`src/rtl/syscall_ctrl_if.sv`:
```
// Syscall controller bus: decoder/register-file inputs toward the controller,
// and the held CPU state and display outputs back from it.
interface syscall_ctrl_if #(
  parameter int CNT_W = 16
);
  logic             syscall;
  logic [31:0]      v0;
  logic [31:0]      a0;
  logic             go;
  logic             stall;
  logic             halted;
  logic [31:0]      show_data;
  logic             show_valid;
  logic [CNT_W-1:0] sys_cnt;
  logic [1:0]       state;

  modport master (
    output syscall, v0, a0, go,
    input  stall, halted, show_data, show_valid, sys_cnt, state
  );

  modport slave (
    input  syscall, v0, a0, go,
    output stall, halted, show_data, show_valid, sys_cnt, state
  );
endinterface

```
`src/rtl/syscall_ctrl.sv`:
```
// Turns the combinational syscall decision into a held CPU state: a timed
// display stall for the show code, otherwise a halt until the operator presses go.
module syscall_ctrl #(
  parameter logic [31:0] SHOW_CODE   = 32'h0000_0022,
  parameter int          SHOW_CYCLES = 4,
  parameter int          CNT_W       = 16
) (
  input  logic           clk,
  input  logic           rst_n,
  syscall_ctrl_if.slave  bus
);

  typedef enum logic [1:0] {
    RUN    = 2'd0,
    SHOW   = 2'd1,
    HALT   = 2'd2,
    UNUSED = 2'd3
  } state_t;

  localparam logic [7:0] DWELL_INIT = 8'(SHOW_CYCLES - 1);

  state_t           state_q, state_d;
  logic [7:0]       dwell_q, dwell_d;
  logic [31:0]      data_q, data_d;
  logic             valid_q, valid_d;
  logic [CNT_W-1:0] cnt_q, cnt_d;
  logic             go_q;
  logic             go_rise;
  logic             accept;

  assign go_rise = bus.go & ~go_q;
  assign accept  = (state_q == RUN) & bus.syscall;

  always_comb begin
    state_d = state_q;
    dwell_d = dwell_q;
    data_d  = data_q;
    valid_d = 1'b0;
    cnt_d   = cnt_q;
    case (state_q)
      RUN: begin
        if (accept) begin
          cnt_d = cnt_q + 1'b1;
          if (bus.v0 == SHOW_CODE) begin
            state_d = SHOW;
            data_d  = bus.a0;
            valid_d = 1'b1;
            dwell_d = DWELL_INIT;
          end else begin
            state_d = HALT;
          end
        end
      end
      SHOW: begin
        if (dwell_q == 8'd0) state_d = RUN;
        else                 dwell_d = dwell_q - 8'd1;
      end
      HALT: begin
        if (go_rise) state_d = RUN;
      end
      default: state_d = RUN;
    endcase
  end

  // go_q resets high so a button held through reset never looks like a press.
  always_ff @(posedge clk or negedge rst_n) begin
    if (!rst_n) begin
      state_q <= RUN;
      dwell_q <= 8'd0;
      data_q  <= 32'd0;
      valid_q <= 1'b0;
      cnt_q   <= '0;
      go_q    <= 1'b1;
    end else begin
      state_q <= state_d;
      dwell_q <= dwell_d;
      data_q  <= data_d;
      valid_q <= valid_d;
      cnt_q   <= cnt_d;
      go_q    <= bus.go;
    end
  end

  assign bus.stall      = (state_q != RUN);
  assign bus.halted     = (state_q == HALT);
  assign bus.show_data  = data_q;
  assign bus.show_valid = valid_q;
  assign bus.sys_cnt    = cnt_q;
  assign bus.state      = state_q;

endmodule
```
`src/flat_wrapper.sv`:
```
// flat-port wrapper written by rule: the top's interface ports become plain ports
module syscall_ctrl_flat 
#(
  parameter logic [31:0] SHOW_CODE   = 32'h0000_0022,
  parameter int          SHOW_CYCLES = 4,
  parameter int          CNT_W       = 16
)
  (clk, rst_n, bus_syscall, bus_v0, bus_a0, bus_go, bus_stall, bus_halted, bus_show_data, bus_show_valid, bus_sys_cnt, bus_state);
  syscall_ctrl_if #(.CNT_W(CNT_W)) bus_i ();
  input  logic clk;
  input  logic rst_n;
  input wire logic [$bits(bus_i.syscall)-1:0] bus_syscall;
  input wire logic [$bits(bus_i.v0)-1:0] bus_v0;
  input wire logic [$bits(bus_i.a0)-1:0] bus_a0;
  input wire logic [$bits(bus_i.go)-1:0] bus_go;
  output wire logic [$bits(bus_i.stall)-1:0] bus_stall;
  output wire logic [$bits(bus_i.halted)-1:0] bus_halted;
  output wire logic [$bits(bus_i.show_data)-1:0] bus_show_data;
  output wire logic [$bits(bus_i.show_valid)-1:0] bus_show_valid;
  output wire logic [$bits(bus_i.sys_cnt)-1:0] bus_sys_cnt;
  output wire logic [$bits(bus_i.state)-1:0] bus_state;
  assign bus_i.syscall = bus_syscall;
  assign bus_i.v0 = bus_v0;
  assign bus_i.a0 = bus_a0;
  assign bus_i.go = bus_go;
  assign bus_stall = bus_i.stall;
  assign bus_halted = bus_i.halted;
  assign bus_show_data = bus_i.show_data;
  assign bus_show_valid = bus_i.show_valid;
  assign bus_sys_cnt = bus_i.sys_cnt;
  assign bus_state = bus_i.state;
  syscall_ctrl #(.SHOW_CODE(SHOW_CODE), .SHOW_CYCLES(SHOW_CYCLES), .CNT_W(CNT_W)) u_core (.clk(clk), .rst_n(rst_n), .bus(bus_i));
endmodule
```
`config.mk`:
```
export PLATFORM = ihp-sg13g2
export DESIGN_NAME = syscall_ctrl_flat
export DESIGN_NICKNAME = d
export VERILOG_FILES = /design/src/rtl/syscall_ctrl_if.sv /design/src/rtl/syscall_ctrl.sv /design/src/flat_wrapper.sv
export SDC_FILE = /design/constraint.sdc
export NUM_CORES = 1
export LEC_CHECK = 0
export BUFFER_PORTS_ARGS = -buffer_cell sg13g2_buf_4
export CAP_MARGIN = 15
export CORE_MARGIN = 20
export CORE_UTILIZATION = 49
export DETAILED_ROUTE_END_ITERATION = 8
export PLACE_DENSITY = 0.91
export SKIP_CTS_REPAIR_TIMING = 1
export SLEW_MARGIN = 20
export SYNTH_ARGS = -nofsm -noshare
export SYNTH_HDL_FRONTEND = slang
export SYNTH_SLANG_ARGS = --single-unit
```
`constraint.sdc`:
```
create_clock -name clk -period 1.7 [get_ports clk]
set_input_delay 0.255 -clock clk [delete_from_list [all_inputs] [get_ports clk]]
set_output_delay 0.255 -clock clk [all_outputs]
set_load 0.05 [all_outputs]
```
* Word-level counts from Yosys, hierarchy flattened
Index checks and enable logic that the tools add are counted.
** Operators by class
- Add/sub/neg operators :: 2
- Equality and inequality tests :: 8
- Mux-type cells :: 12
- Bitwise logic cells :: 3
- Reductions and logical operators :: 8
** Operators with widths (number)
- 32-bit by 6-bit == test with 1-bit output, second input constant :: 1
- 8-bit 2-to-1 mux :: 3
- 16-bit by 1-bit adder with 16-bit output, second input constant :: 1
- 8-bit case mux with 2 select lines :: 1
- 8-bit logical NOT :: 1
- 2-bit 2-to-1 mux :: 4
- 8-bit by 1-bit subtractor with 8-bit output, second input constant :: 1
- 2-bit by 1-bit inequality test with 1-bit output, second input constant :: 3
- 2-bit case mux with 3 select lines :: 1
- 3-bit AND reduction :: 2
- 2-bit inequality test, second input constant :: 2
- 4-bit AND reduction :: 1
- 2-bit nonzero test :: 2
- 1-bit 2-to-1 mux :: 3
- 1-bit bitwise AND :: 2
- 2-bit by 1-bit == test with 1-bit output, second input constant :: 1
- 2-bit == test, second input constant :: 1
- 2-bit logical NOT :: 1
- 2-bit AND reduction :: 1
- 1-bit NOT :: 1
** Word-level totals
- Register bits after elaboration :: 60
- Input port bits :: 68
- Output and inout bits :: 53
- Word-level logic and storage cells :: 39

* Logic depth before layout (Yosys ltp)
Gate-level depths: netlist (run 1).
- Depth after elaboration :: 4
- Gate-level depth with buffers :: 7
- Gate-level depth less buffers :: 5

* Worst setup path after synthesis (run 1)
Ideal clock, no wire load.
- Path type :: register to register
- Start :: reg u_core.state_q[0], in the netlist u_core.bus.state[0]
- End :: reg u_core.cnt_q[11], in the netlist u_core.bus.sys_cnt[11]
- Setup time :: 0.130 ns
- Arrival :: 1.401 ns
- Data required time :: 1.570 ns
- Setup slack :: 0.169 ns
- Cell stages (with the launch flop) :: 8
- Clock period less this slack :: 1.531 ns
- Cells stage by stage :: dfrbpq_1 buf_1 or2_1 nor3_2 and4_1 buf_2 nand4_1 xnor2_1
** On the way
- Longest elaborated chain between the ends :: 3
** Ends and longest elaborated chain
- start, declared :: line syscall_ctrl.sv:22 : state_t state_q, state_d;
- start signal, assigned :: line syscall_ctrl.sv:75 : state_q <= state_d;
- 2-bit logical NOT (*) :: line syscall_ctrl.sv:32, syscall_ctrl.sv:40
- 1-bit bitwise AND :: line syscall_ctrl.sv:32 : assign accept = (state_q == RUN) & bus.syscall;
- 2-bit AND reduction (no line) (*)
- end signal, assigned :: line syscall_ctrl.sv:79 : cnt_q <= cnt_d;
- end, declared :: line syscall_ctrl.sv:26 : logic [CNT_W-1:0] cnt_q, cnt_d;
Every way passes the cells marked *; elsewhere a longest branch is shown, timed or not.
A chain may end at the register's enable or synchronous reset.

* Worst setup path in the final report (run 1)
Ends and elaborated chain as after synthesis.

==> impl_metrics.env, run 1 <==
export IMPL_combPwrFrac_pct=11.7
export IMPL_rows=25
export IMPL_end_kind="flip-flop"
export IMPL_worst_pin_slew_ns=0.315
export IMPL_synthToLayoutAreaGrowth_pct=45.0
export IMPL_taps=0
export IMPL_ant_nets=0
export IMPL_tns_ns=0
export IMPL_grt_overflow=0
export IMPL_synth_seq_area_share_pct=60.4
export IMPL_hold_viol_final=0
export IMPL_gp_congestion=0.603
export IMPL_multi_input_area_um2=1700
export IMPL_fanout_violations=1
export IMPL_p_leak_nw=212
export IMPL_synth_nets=277
export IMPL_cts_max_level=4
export IMPL_use_metal3_pct=11.7
export IMPL_avgSynthCellArea_um2=23.3
export IMPL_clkTransAtPathRegs_ns=0.03
export IMPL_first_global_vias=2185
export IMPL_routed_wl_um=10600
export IMPL_drt_first_iter_violations=133
export IMPL_crit_fanout=6
export IMPL_hpwl_um=8820
export IMPL_crit_required_ns=1.90
export IMPL_wl_per_cell_um=28.8
export IMPL_numCtsBuffers=17
export IMPL_finalMaxSlewViolations=0
export IMPL_worst_setup_path_start_kind="flip-flop"
export IMPL_slew_headroom_pct=87.4
export IMPL_vias=1998
export IMPL_antenna_found_initial=0
export IMPL_wl_metal2_um=5960
export IMPL_p_int_mw=2.88
export IMPL_hold_class="input pin to flip-flop"
export IMPL_yosysUniqueCellTypes=30
export IMPL_ir_worst_vdd_v=0.00612
export IMPL_grt_use_total_pct=7.57
export IMPL_setup_slack_ns=0.393
export IMPL_crit_start="u_core.bus.state[0]$_DFFE_PN0P_"
export IMPL_metal4_length_um=45
export IMPL_worstHoldStart="bus_go"
export IMPL_root_buffer="buf_4"
export IMPL_drive_gt1_share_pct=40.3
export IMPL_place_worst_setup_slack_ns=0.103
export IMPL_io_pins=121
export IMPL_max_freq_mhz=765
export IMPL_io_buffers=120
export IMPL_setup_violations=0
export IMPL_worst_setup_path_type="flip-flop to flip-flop"
export IMPL_die_y_um=140
export IMPL_fillers=394
export IMPL_period_needed_ns=1.31
export IMPL_grtUsagemetal2_pct=19.6
export IMPL_maxCapViolCount=0
export IMPL_cts_tree="built"
export IMPL_die_area_um2=19500
export IMPL_timing_rr_start="u_core.bus.state[0]$_DFFE_PN0P_"
export IMPL_status="finished with violations"
export IMPL_power_share_clock_pct=31.1
export IMPL_dr_wl_metal3_um=4570
export IMPL_p_sw_uw=653
export IMPL_synth_ff_latch_count=60
export IMPL_r2r_slack_ns=0.39
export IMPL_power_density_nw_per_um2=501
export IMPL_grt_busiest_layer="Metal2"
export IMPL_syn_inst=209
export IMPL_antenna_cells=0
export IMPL_nNetsFinal=433
export IMPL_yosys_warnings=1
export IMPL_firstDrtPassIters=4
export IMPL_holdWs_ns=0.0730
export IMPL_critPathArrivalTime_ns=1.51
export IMPL_coreArea_um2=9390
export IMPL_power_switching_share_pct=18.5
export IMPL_die_w_um=140
export IMPL_fin_skew_ns=0.00380
export IMPL_violations="max-fanout violations"
export IMPL_grt_pass1_wl_um=16000
export IMPL_grt_start_max_net_pins=17
export IMPL_viasPerCell=5.44
export IMPL_rsz0062_at_grt="false"
export IMPL_globalRoutemetal4Util_pct=0
export IMPL_ys_flop_type="dfrbpq_1"
export IMPL_clockBufferDepth=2
export IMPL_drc=0
export IMPL_seq_power_share_pct=57.2
export IMPL_fin_crit_sh_pct=76.9
export IMPL_syn_area_um2=4860
export IMPL_start_util_pct=51.8
export IMPL_clock_latency_ns=0.32
export IMPL_cts_sinks=60
export IMPL_regArea_um2=2940
==> state kept, by name, summed over array words and instances, names as in the netlist <==
| register | count |
|---|---|
| u_core.bus.show_valid | 1 |
| u_core.bus.show_data | 32 |
| u_core.dwell_q | 8 |
| u_core.bus.sys_cnt | 16 |
| u_core.go_q | 1 |
| u_core.bus.state | 2 |
==> cells in the mapped netlist (3+ instances only) <==
master / number / share of area (%)
and2_1: 6 / 1.1
buf_16: 3 / 2.8
a21oi_1: 6 / 1.1
xnor2_1: 14 / 4.2
nand2b_1: 6 / 1.1
nand3_1: 8 / 1.5
nor3_1: 6 / 1.1
nor2_1: 5 / 0.75
nor4_2: 5 / 2.2
inv_1: 7 / 0.78
nand2_1: 13 / 1.9
nor2b_1: 5 / 0.93
xor2_1: 4 / 1.2
mux2_1: 32 / 12
o21ai_1: 8 / 1.5
dfrbpq_1: 60 / 60
nand4_1: 3 / 0.67
==> cells in the final DEF (no fill, tap or decap), drive strengths merged <==
| master | instances |
|---|---|
| nand4 | 3 |
| o21ai | 8 |
| mux2 | 32 |
| or2 | 1 |
| nand3 | 8 |
| nor3 | 7 |
| nand2 | 14 |
| xnor2 | 14 |
| a21o | 2 |
| a22oi | 1 |
| a21oi | 6 |
| nor4 | 7 |
| inv | 11 |
| buf | 161 |
| and4 | 2 |
| dfrbpq | 60 |
| xor2 | 4 |
| or4 | 2 |
| and3 | 1 |
| nor2b | 5 |
| nor2 | 5 |
| nand2b | 6 |
| a221oi | 1 |
| and2 | 6 |
==> cell families (layout without fill, tap and decap cells) <==
| family | after synthesis | count (layout) | share of synthesized area (%) |
|---|---|---|---|
| AO/OA/AOI/OAI | 18 | 18 | 3.66 |
| XOR/XNOR | 18 | 18 | 5.37 |
| buffers and inverters | 14 | 172 | 4.55 |
| flip-flops | 60 | 60 | 60.4 |
| multiplexers | 32 | 32 | 11.9 |
| AND/OR/NAND/NOR | 67 | 67 | 14.0 |
==> stage by stage <==
stage / util (%) / cell area (µm²) / instances / power (mW)
CTS: 75.1 / 7050 / 367 / 3.56
floorplan: - / 4860 / 209 / 2.23
global placement: 70.7 / 6640 / 346 / 2.44
global route: 75.1 / 7050 / 367 / 3.64
detailed placement: 70.7 / 6640 / 346 / 2.45
finish: 75.1 / 7050 / 367 / 3.53
==> critical path: stages (launching register included) <==
cell	delay, ns
dfrbpq_1	0.22
or2_1	0.14
nor3_2	0.16
and4_1	0.26
buf_1	0.16
nand4_1	0.14
xnor2_1	0.11
==> area by class of cell <==
cell class | instances | share of cell area (%)
clock buffer | 17 | 5.56
clock inverter | 4 | 0.309
inverter | 7 | 0.540
multi-input combinational | 135 | 24.1
sequential | 60 | 41.7
timing repair buffer | 144 | 27.8
==> metal layers <==
| layer | up-vias | share of wire, % |
|---|---|---|
| Metal5 | - | 0 |
| Metal1 | 1092 | - |
| Metal4 | 0 | 0.43 |
| Metal3 | 10 | 43 |
| Metal2 | 896 | 56 |
==> power by group through the flow <==
| stage | sequential [mW] | combinational, mW | clock, mW |
|---|---|---|---|
| 2_1_floorplan | 2.13 | 0.0953 | 0 |
| 3_3_place_gp | 2.04 | 0.408 | 0 |
| 3_5_place_dp | 2.04 | 0.418 | 0 |
| 4_1_cts | 2.02 | 0.419 | 1.12 |
| 5_1_grt | 2.02 | 0.441 | 1.18 |
| 6_report | 2.02 | 0.414 | 1.10 |
==> final timing paths <==
kind                                                        end  cells past startpoint
hold reg to reg              u_core.bus.sys_cnt[15]$_DFFE_PN0P_                      1
max in group asynchronous   u_core.bus.show_data[5]$_DFFE_PN0P_                      3
setup / recovery             u_core.bus.sys_cnt[11]$_DFFE_PN0P_                      6
min in group asynchronous  u_core.bus.show_data[30]$_DFFE_PN0P_                      1
hold / removal                            u_core.go_q$_DFF_PN1_                      2
setup reg to reg             u_core.bus.sys_cnt[11]$_DFFE_PN0P_                      6
(Power assumes the default switching activity.)
==> run 2: changes to the inputs <==
Settings changed: CORE_UTILIZATION 49 to 44, PLACE_DENSITY 0.91 to 0.86.
Clock period 1.7 ns to 1.1 ns, I/O delays scaled along.
==> impl_metrics.env, run 2 (synthesized netlist as in run 1, its figures left out) <==
export IMPL_grt_overflow=0
export IMPL_end_kind="flip-flop"
export IMPL_p_leak_nw=279
export IMPL_crit_required_ns=1.31
export IMPL_tns_ns=0
export IMPL_post_route_util_pct=69.6
export IMPL_setup_violations=0
export IMPL_viasPerCell=5.22
export IMPL_finalMaxSlewViolations=0
export IMPL_first_global_vias=2201
export IMPL_fin_crit_sh_pct=98.7
export IMPL_critPathArrivalTime_ns=1.30
export IMPL_drive_gt1_share_pct=43.1
export IMPL_placed_cell_area_um2=6830
export IMPL_worst_path_buf_inv=1
export IMPL_worst_setup_path_start_kind="flip-flop"
export IMPL_fillers=466
export IMPL_place_worst_setup_slack_ns=-0.197
export IMPL_start_util_pct=45.5
export IMPL_regArea_um2=2940
export IMPL_layout_common_cells="buf_4 (120), dfrbpq_1 (58), buf_1 (36), mux2_1 (32), buf_8 (25)"
export IMPL_combPwrFrac_pct=13.1
export IMPL_timing_rr_end="u_core.bus.sys_cnt[15]$_DFFE_PN0P_"
export IMPL_worst_setup_path_type="flip-flop to flip-flop"
export IMPL_grt_start_max_net_pins=17
export IMPL_ir_worst_vdd_v=0.0129
export IMPL_die_w_um=145
export IMPL_worst_pin_slew_ns=0.198
export IMPL_drc=0
export IMPL_slowest_delay_ns=0.24
export IMPL_coreArea_um2=10700
export IMPL_die_y_um=145
export IMPL_holdWs_ns=0.0264
export IMPL_numCtsBuffers=17
export IMPL_crit_fanout=5
export IMPL_status="finished with violations"
export IMPL_crit_chain="or2_2 -> nor3_2 -> and4_2 -> buf_1 -> nand4_1 -> xnor2_1"
export IMPL_setup_slack_ns=0.0143
export IMPL_cts_sinks=60
export IMPL_clock_latency_ns=0.33
export IMPL_synthToLayoutAreaGrowth_pct=52.9
export IMPL_root_buffer="buf_4"
export IMPL_cp_slowest_cell="and4_2"
export IMPL_rows=27
export IMPL_hpwl_um=8900
export IMPL_routed_wl_um=10900
export IMPL_grt_pass1_wl_um=16600
export IMPL_worstHoldStart="bus_a0[20]"
export IMPL_p_int_mw=4.63
export IMPL_r2r_slack_ns=0.01
export IMPL_firstDrtPassIters=4
export IMPL_fin_area_um2=7440
export IMPL_antenna_found_initial=0
export IMPL_period_needed_ns=1.09
export IMPL_hold_viol_final=0
export IMPL_cts_max_level=4
export IMPL_seq_power_share_pct=54.3
export IMPL_rsz0062_at_grt="true"
export IMPL_cts_tree="built"
export IMPL_max_freq_mhz=921
export IMPL_slew_headroom_pct=92.1
export IMPL_wl_per_cell_um=27.6
export IMPL_clkTransAtPathRegs_ns=0.03
export IMPL_fanout_violations=1
export IMPL_largest_reg_flops=32
export IMPL_vias=2074
export IMPL_die_area_um2=21100
export IMPL_antenna_cells=0
export IMPL_timing_rr_start="u_core.bus.state[1]$_DFFE_PN0P_"
export IMPL_hold_depth=2
export IMPL_fin_skew_ns=0.00395
export IMPL_reg2reg_depth=6
export IMPL_io_pins=121
export IMPL_io_buffers=120
export IMPL_drt_first_iter_violations=120
export IMPL_grt_use_total_pct=7.35
export IMPL_critPathTopFamily="simple AND/OR/NAND/NOR gates"
export IMPL_power_density_nw_per_um2=768
export IMPL_hold_class="input pin to flip-flop"
export IMPL_ant_nets=0
export IMPL_multi_input_area_um2=1740
export IMPL_nNetsFinal=452
export IMPL_power_switching_share_pct=18.9
export IMPL_taps=0
export IMPL_gp_congestion=0.543
export IMPL_maxCapViolCount=0
export IMPL_p_sw_mw=1.08
export IMPL_clockBufferDepth=2
export IMPL_final_common_cell="buf_4"
export IMPL_power_share_clock_pct=32.6
export IMPL_whs_endpoint="u_core.bus.show_data[20]$_DFFE_PN0P_"
export IMPL_violations="max-fanout violations"
## run 2: per-layer routing
layer,up-vias,wire length (µm),global-route usage [%]
Metal1,1147,-,-
Metal2,894,7030,22.2
Metal3,31,3740,8.94
Metal4,2,145,0
Metal5,-,24,0
## run 2: power groups by stage
stage / logic (mW) / registers, mW / clock network, mW
finish: 0.750 / 3.10 / 1.86
global route: 0.796 / 3.10 / 2.00
CTS: 0.721 / 3.09 / 1.90
detailed placement: 0.718 / 3.12 / 0
global placement: 0.701 / 3.12 / 0
floorplan: 0.165 / 3.30 / 0
## run 2: worst max-delay path by stage
stage | from | to | slack, ns | cells past startpoint
final | u_core.bus.state[1]$_DFFE_PN0P_ | u_core.bus.sys_cnt[15]$_DFFE_PN0P_ | 0.01 | 6
after global routing | u_core.bus.state[1]$_DFFE_PN0P_ | bus_halted | -0.04 | 4
after CTS | u_core.bus.state[1]$_DFFE_PN0P_ | bus_halted | -0.15 | 4
after detailed placement | bus_v0[25] | u_core.bus.show_data[24]$_DFFE_PN0P_ | -0.20 | 8
after global placement | bus_v0[25] | u_core.bus.show_data[9]$_DFFE_PN0P_ | -0.20 | 8
after floorplan | u_core.bus.state[1]$_DFFE_PN0P_ | u_core.bus.sys_cnt[11]$_DFFE_PN0P_ | -0.24 | 7
## run 2: area by class of cell
type | count | share of cell area [%]
Clock buffer | 28 | 6.34
Sequential cell | 60 | 39.6
Clock inverter | 4 | 0.293
Timing Repair Buffer | 163 | 29.8
Multi-Input combinational cell | 135 | 23.4
Inverter | 7 | 0.512
## run 2: worst register-to-register path, delay by kind of cell (launching register included)
family	cells	stage delay (ns)
xor+xnor	1	0.11
buf+inv	1	0.09
flops	1	0.18
simple gates	4	0.59
## run 2: per-stage QoR
stage                     total power, mW  std cells
after global routing                 5.89        397
after floorplan                      3.46        209
after detailed placement             3.84        361
after global placement               3.82        361
after CTS                            5.71        393
final                                5.71        397
